[config.mk]
export PLATFORM = asap7
export DESIGN_NAME = sync_fifo_ext
export DESIGN_NICKNAME = d
export VERILOG_FILES = /design/src/rtl/sync_fifo_ext.sv
export SDC_FILE = /design/constraint.sdc
export NUM_CORES = 1
export LEC_CHECK = 0
export ABC_CLOCK_PERIOD_IN_PS = 260
export BUFFER_PORTS_ARGS = -buffer_cell BUFx2_ASAP7_75t_R
export CAP_MARGIN = 40
export CORE_MARGIN = 1
export CORE_UTILIZATION = 37
export CORNER = BC
export CTS_CLUSTER_DIAMETER = 10
export CTS_CLUSTER_SIZE = 8
export DETAILED_ROUTE_END_ITERATION = 12
export PLACE_DENSITY = 0.59
export SYNTH_ARGS = -nofsm -noshare
export SYNTH_HDL_FRONTEND = slang
export SYNTH_SLANG_ARGS = --single-unit
[constraint.sdc]
# times in ps, capacitances in fF
create_clock -name clk -period 260 [get_ports clk]
set_clock_uncertainty 15 [all_clocks]
set_input_delay 13 -clock clk [delete_from_list [all_inputs] [get_ports clk]]
set_output_delay 13 -clock clk [all_outputs]
set_load 1 [all_outputs]
[src/rtl/sync_fifo_ext.sv]
// Single-clock FIFO with occupancy count, status flags and overflow/underflow pulses.
// Define FIFO_FWFT_EN for first-word-fall-through reads; default is registered reads.
module sync_fifo_ext #(
  parameter int unsigned FIFO_WIDTH = 8,
  parameter int unsigned FIFO_DEPTH = 32,
  parameter int unsigned AF_THRESH  = FIFO_DEPTH - 4,
  parameter int unsigned AE_THRESH  = 4
) (
  input  logic                          clk,
  input  logic                          rst,
  input  logic                          wr_en,
  input  logic                          rd_en,
  input  logic [FIFO_WIDTH-1:0]         data_in,
  output logic [FIFO_WIDTH-1:0]         data_out,
  output logic                          empty,
  output logic                          full,
  output logic                          almost_full,
  output logic                          almost_empty,
  output logic [$clog2(FIFO_DEPTH):0]   count,
  output logic [$clog2(FIFO_DEPTH)-1:0] wrptr,
  output logic [$clog2(FIFO_DEPTH)-1:0] rdptr,
  output logic                          overflow,
  output logic                          underflow
);

  localparam int unsigned AW = $clog2(FIFO_DEPTH);
  localparam int unsigned CW = AW + 1;

  logic [FIFO_WIDTH-1:0] mem [FIFO_DEPTH];

  logic [AW-1:0] wrPtrQ, rdPtrQ;
  logic [CW-1:0] countQ, countD;
  logic          overflowQ, underflowQ;
  logic          wrAccept, rdAccept;

  assign empty        = (countQ == '0);
  assign full         = (countQ == CW'(FIFO_DEPTH));
  assign almost_full  = (countQ >= CW'(AF_THRESH));
  assign almost_empty = (countQ <= CW'(AE_THRESH));

  // A write into a full FIFO still lands when the same cycle frees a slot.
  assign rdAccept = rd_en && !empty;
  assign wrAccept = wr_en && (!full || rdAccept);

  always_comb begin
    countD = countQ;
    unique case ({wrAccept, rdAccept})
      2'b10:   countD = countQ + CW'(1);
      2'b01:   countD = countQ - CW'(1);
      default: countD = countQ;
    endcase
  end

  always_ff @(posedge clk) begin
    if (rst) begin
      wrPtrQ     <= '0;
      rdPtrQ     <= '0;
      countQ     <= '0;
      overflowQ  <= 1'b0;
      underflowQ <= 1'b0;
    end else begin
      if (wrAccept) wrPtrQ <= wrPtrQ + AW'(1);
      if (rdAccept) rdPtrQ <= rdPtrQ + AW'(1);
      countQ     <= countD;
      overflowQ  <= wr_en && !wrAccept;
      underflowQ <= rd_en && !rdAccept;
    end
  end

  // Storage is not reset; stale words are unreachable once the pointers clear.
  always_ff @(posedge clk) begin
    if (!rst && wrAccept) mem[wrPtrQ] <= data_in;
  end

`ifdef FIFO_FWFT_EN
  assign data_out = mem[rdPtrQ];
`else
  logic [FIFO_WIDTH-1:0] dataOutQ;

  always_ff @(posedge clk) begin
    if (rst) begin
      dataOutQ <= '0;
    end else if (rdAccept) begin
      dataOutQ <= mem[rdPtrQ];
    end
  end

  assign data_out = dataOutQ;
`endif

  assign count     = countQ;
  assign wrptr     = wrPtrQ;
  assign rdptr     = rdPtrQ;
  assign overflow  = overflowQ;
  assign underflow = underflowQ;

endmodule

==> results of run 1 <==
==> cell type report <==
| type | count | area share |
|---|---|---|
| well taps | 166 | 0.0231 |
| flip-flops and latches | 282 | 0.392 |
| clock buffers | 44 | 0.0602 |
| clock inverters | 1 | 0.000486 |
| multi-input cells | 1007 | 0.451 |
| inverters | 84 | 0.0177 |
| repair buffers | 141 | 0.0558 |
==> layout by cell type, fill, tap and decap left out, drive strengths merged <==
cell / count
AND5: 2
DFFHQN: 282
OR3: 16
AOI211: 2
AO22: 2
OR2: 3
AND2: 79
AOI221: 1
AOI21: 6
OAI21: 3
NOR2: 269
FA: 1
AO33: 22
OR5: 6
AND4: 8
AND3: 27
AO21: 296
XNOR2: 8
NAND2: 145
NAND3: 1
AOI22: 12
AO221: 3
BUF: 185
OR4: 10
OA211: 56
AO32: 4
INV: 85
OA31: 1
OA21: 24
==> kinds of logic (layout without fill, tap and decap cells) <==
group           after synthesis  count (layout)
flops                       282             282
simple gates                566             566
compound gates              432             432
buf+inv                     202             270
xor+xnor                      8               8
fa+ha+maj                     1               1
==> worst min path at each step <==
stage | slack (ps) | startpoint | endpoint
CTS | 0.3 | rd_en | underflow
floorplan | -3 | rd_en | underflow
finish | 1 | data_in[0] | mem[21][0]
global placement | 14 | rd_en | underflow
detailed placement | 14 | rd_en | underflow
global route | 3 | data_in[0] | mem[21][0]
==> worst register-to-register path, stage by stage (launching register included) <==
cell	delay [ps]
DFFHQNx2	54
BUFx6f	23
OA211x2	62
OR3x1	23
AO33x2	30
OA21x2	18
OA21x2	16
==> registers in the layout, summed over array words and instances, names as in the netlist <==
signal     flops
rdptr          5
overflow       1
wrptr          5
count          6
mem          256
data_out       8
underflow      1
==> stage by stage <==
step	setup slack [ps]	std cells	cell area [sq um]	utilization	power (mW)
floorplan	2.03	1491	190	-	3.02
global placement	15.0	1631	194	0.382	3.26
detailed placement	14.1	1631	194	0.382	3.26
CTS	12.2	1725	210	0.414	5.33
global route	10.4	1725	210	0.414	5.45
finish	10.8	1725	210	0.414	5.32
==> per-layer routing <==
layer  global-route usage  share of wire  up-vias
M1                      -              -     5089
M3                  0.162           0.44      701
M4                 0.0271          0.099      102
M2                  0.223           0.44     7345
M5                 0.0195          0.022        6
M7                0.00137         0.0016        -
M6                      0        0.00022        4
==> power by group through the flow <==
stage                     clock network, mW  logic [mW]  registers (mW)
after floorplan                           0        1.02            2.00
after global placement                    0        1.24            2.02
after detailed placement                  0        1.24            2.01
after CTS                              2.09        1.27            1.98
after global routing                   2.15        1.32            1.98
final                                  2.08        1.27            1.97
==> impl_metrics.yaml, run 1 <==
outcome:
  outcome: "completed"
yosys:
  syn_avg_cell_area_sq_um: 0.127
  synth.area.top_cells: "DFFHQNx1 43%, AO21x1 14%, NOR2x1 12%"
  syn-instance-count: 1491
  synthXorXnorAreaFrac: 0.00691
  synth-simple-area-share: 0.265
  synth-compound-area-share: 0.226
  synth_comb_area_leader: "simple AND/OR/NAND/NOR gates"
  synthDistinctLibCells: 37
  synth_seq_cells: 282
  yosys.area.top_type: "DFFHQNx1"
  synthTopCellsByCount: "294 x AO21x1, 282 x DFFHQNx1, 269 x NOR2x1"
  synth_top_area_frac: 0.433
  synth_fp_nets: 1504
  synthAdderAreaFrac: 0.00107
  ys_async_sr_fraction: 0
  yosys_warnings: 1
  yosys_most_used_dff: "DFFHQNx1"
  syn-cell-area_sq_um: 190
  synth_most_common_cell: "AO21x1"
  yosysSeqAreaShare: 0.433
critical_path:
  cp_num_buf_inv: 1
  cp.depth: 6
  startpoint: "rdptr[0]"
  rr_startpoint: "rdptr[0]"
  r2r_end: "data_out[5]"
  required_ps: 306
  endpoint_kind: "flop"
  critPathMostFrequentCell: "OA21x2"
  path_max_fanout: 33
  crit_family: "compound AO/OA/AOI/OAI gates"
  regToRegSetupSlack_ps: 11
  crit_chain: "BUFx6f -> OA211x2 -> OR3x1 -> AO33x2 -> OA21x2 -> OA21x2"
  cpPeakStageDelay_ps: 54
  setup.worst_path.start_class: "flop"
  crit_type: "reg2reg"
  crit_end: "data_out[5]"
  r2r_cells: 6
  critPathSlowestCell: "DFFHQNx2"
  cp.arrival_ps: 295
floorplan:
  core_area_sq_um: 507
  fp.dieW_um: 24.7
  row_count: 83
  die_area_sq_um: 608
  start_util: 0.375
  die_h_um: 24.7
  ios: 42
routing:
  drtAntennaViolNets: 0
  wl_m4_um: 446
  vias: 13200
  viasPerCell: 7.68
  drc: 0
  routed_wl_mm: 4.51
  wl_m2_mm: 1.97
  drtIter0Drc: 275
  first_pass_iters: 6
  wl_m3_mm: 1.98
  wl_per_cell_um: 2.61
clock_network:
  clkTransAtPathRegs_ps: 8
  htree_num_levels: 2
  clkSinkCount: 282
  cts_inserted_buffers: 41
  hold_buffers: 49
  clk_latency_ps: 70
  cts_resized: 0
  cts_tree: "done"
  cts.root.buffer_cell: "BUFx8"
  cts_buffer_depth: 3
  cts_setup_buffers: 0
sta:
  rsz0062_at_grt: "no"
  setup_violations: 0
  drv_slew: 0
  finalHoldViolCount: 0
  fin_crit_sh: 0.958
  relSlewSlack: 0.633
  setup_tns_ps: 0
  period_needed_ps: 249
  tightest_slew_ps: 117
  hold_ws_ps: 1.27
  max_clock_freq_ghz: 4.01
power:
  netSwitchingFraction: 0.283
  clockPowerShare: 0.390
  combPwrFrac: 0.238
  power-per-cell-area_nw_per_um2: 25300
  power.switching_mw: 1.50
  p_leak_nw: 145
  seqPwrFrac: 0.371
  p_int_mw: 3.81
  vdd_drop_max_mv: 6.85
global_routing:
  grt_pass1_wl_mm: 6.70
  grt_max_degree: 38
  grt_usage: 0.0884
  overflow: 0
  grt_pass1_vias: 11600
cells_and_area:
  multi_input_area_sq_um: 94.7
  ff_latch_area_sq_um: 82.3
  fillers: 2417
  syn_to_final_growth_pct: 10.5
  nets: 1570
  drive_gt1_frac: 0.248
  antennaDiodeCount: 0
run:
  cap_violations: 0
placed_design:
  place_congestion: 0.592
  post-dp-hpwl_mm: 2.89
  port_buffers: 41
min_path:
  hp-class: "in2reg"
  holdPathStages: 5
Note: power is estimated with default switching activity, not from simulation.
==> run 2: changes to the inputs <==
Settings changed: CORE_UTILIZATION 37 to 56, PLACE_DENSITY 0.59 to 0.81.
==> run 2 against run 1 <==
Against the previous run:
- the run now ends with negative hold slack unresolved
- die area fell by 31%
- flip-flop and latch count did not move
- clock power fell by 38%
- sequential share of layout area rose by 1.4 points
- design area fell by 3.5%
- utilization rose by 20 points
- critical endpoint unchanged
- non-clock buffer count fell by 11
==> impl_metrics.yaml, run 2 (synthesis results as in run 1) <==
cells_and_area:
  drive_gt1_frac: 0.244
  antennaDiodeCount: 0
  fillers: 1661
  regMostFlops: "mem"
  final_cell_mix: "294 x AO21x1, 279 x DFFHQNx1, 269 x NOR2x1"
  syn_to_final_growth_pct: 6.71
  fin_util: 0.610
  mostFrequentLayoutCell: "AO21x1"
  nets: 1559
  largest_reg_flops: 256
routing:
  drc: 0
  drtIter0Drc: 401
  viasPerCell: 7.74
  routed_wl_mm: 4.02
  wl_m4_um: 484
  wl_m2_mm: 1.50
  wl_m3_mm: 1.97
  wl_per_cell_um: 2.39
  vias: 13000
  first_pass_iters: 4
  drtAntennaViolNets: 0
outcome:
  violations: "negative hold slack"
  outcome: "finished with violations"
run:
  cap_violations: 0
sta:
  finalHoldViolCount: 2
  setup_tns_ps: 0
  drv_slew: 0
  hold_ws_ps: -2.69
  setup_violations: 0
  fin_crit_sh: 0.946
  max_clock_freq_ghz: 4.07
  rsz0062_at_grt: "no"
  tightest_slew_ps: 118
  relSlewSlack: 0.631
  period_needed_ps: 246
critical_path:
  path_max_fanout: 48
  r2r_cells: 7
  required_ps: 306
  endpoint_kind: "flop"
  cp.arrival_ps: 291
  crit_type: "reg2reg"
  setup.worst_path.start_class: "flop"
global_routing:
  grt_pass1_wl_mm: 6.20
  overflow: 0
  grt_max_degree: 50
  grt_pass1_vias: 11700
  grt_usage: 0.116
clock_network:
  cts_tree: "done"
  cts_resized: 0
  cts_buffer_depth: 3
  clk_latency_ps: 71
  cts_inserted_buffers: 41
  cts_setup_buffers: 0
  htree_num_levels: 2
  clkSinkCount: 282
  cts.root.buffer_cell: "BUFx4"
  hold_buffers: 42
  clkTransAtPathRegs_ps: 11
placed_design:
  place_congestion: 0.588
  post-dp-hpwl_mm: 2.65
  port_buffers: 41
min_path:
  hp-class: "in2reg"
  holdPathStages: 4
floorplan:
  die_area_sq_um: 417
  row_count: 67
  die_h_um: 20.4
  core_area_sq_um: 332
  start_util: 0.572
  fp.dieW_um: 20.4
  ios: 42
power:
  vdd_drop_max_mv: 8.08
  p_leak_nw: 137
  power-per-cell-area_nw_per_um2: 22200
[run 2: changes by cell type in the layout (fill, tap and decap cells not counted), sizes merged]
cell,delta
BUF,-9
INV,+1
[run 2: worst paths after layout]
kind	startpoint	to	slack, ps
worst max-delay path	rdptr[0]	data_out[5]	14
worst min-delay path	data_in[0]	mem[0][0]	-3
worst max register to register	rdptr[0]	data_out[5]	14
worst min register to register	mem[18][4]	mem[18][4]	33
[run 2: per-stage QoR]
stage	worst slack (ps)	cells	instance area [sq um]	hold slack, ps	total power, mW
after floorplan	2.03	1491	190	-2.54	3.02
after global placement	21.9	1595	192	14.3	3.22
after detailed placement	19.2	1595	192	14.4	3.22
after CTS	22.9	1685	203	0.521	4.49
after global routing	15.8	1685	203	0.690	4.60
final	14.1	1685	203	-2.69	4.50
[run 2: metal layers]
layer	global-route usage	vias up	part of all wire
M1	-	5071	-
M2	0.283	7048	0.37
M3	0.238	841	0.49
M4	0.0274	75	0.12
M5	0.0163	0	0.015
M6	0	0	0
M7	0	-	0
[run 2: worst max-delay path: stages, from the launching register on]
cell,delay (ps)
DFFHQNx2,49
BUFx6f,25
AND2x2,31
AO21x1,18
AOI22x1,12
AO33x2,26
OA21x2,17
OA21x2,16
[run 2: cell type report]
type / count / area (sq um) / area share
inverters: 84 / 3.72 / 0.0183
clock inverters: 2 / 0.175 / 0.000863
multi-input cells: 1007 / 94.7 / 0.467
flip-flops and latches: 282 / 82.3 / 0.406
repair buffers: 130 / 10.6 / 0.0521
clock buffers: 46 / 7.38 / 0.0364
well taps: 134 / 3.91 / 0.0193
[run 2: report_power, final]
| part | total [mW] | switching [mW] | internal [mW] |
|---|---|---|---|
| registers | 1.96 | 0.0948 | 1.87 |
| clock network | 1.29 | 0.571 | 0.722 |
| logic | 1.24 | 0.670 | 0.570 |
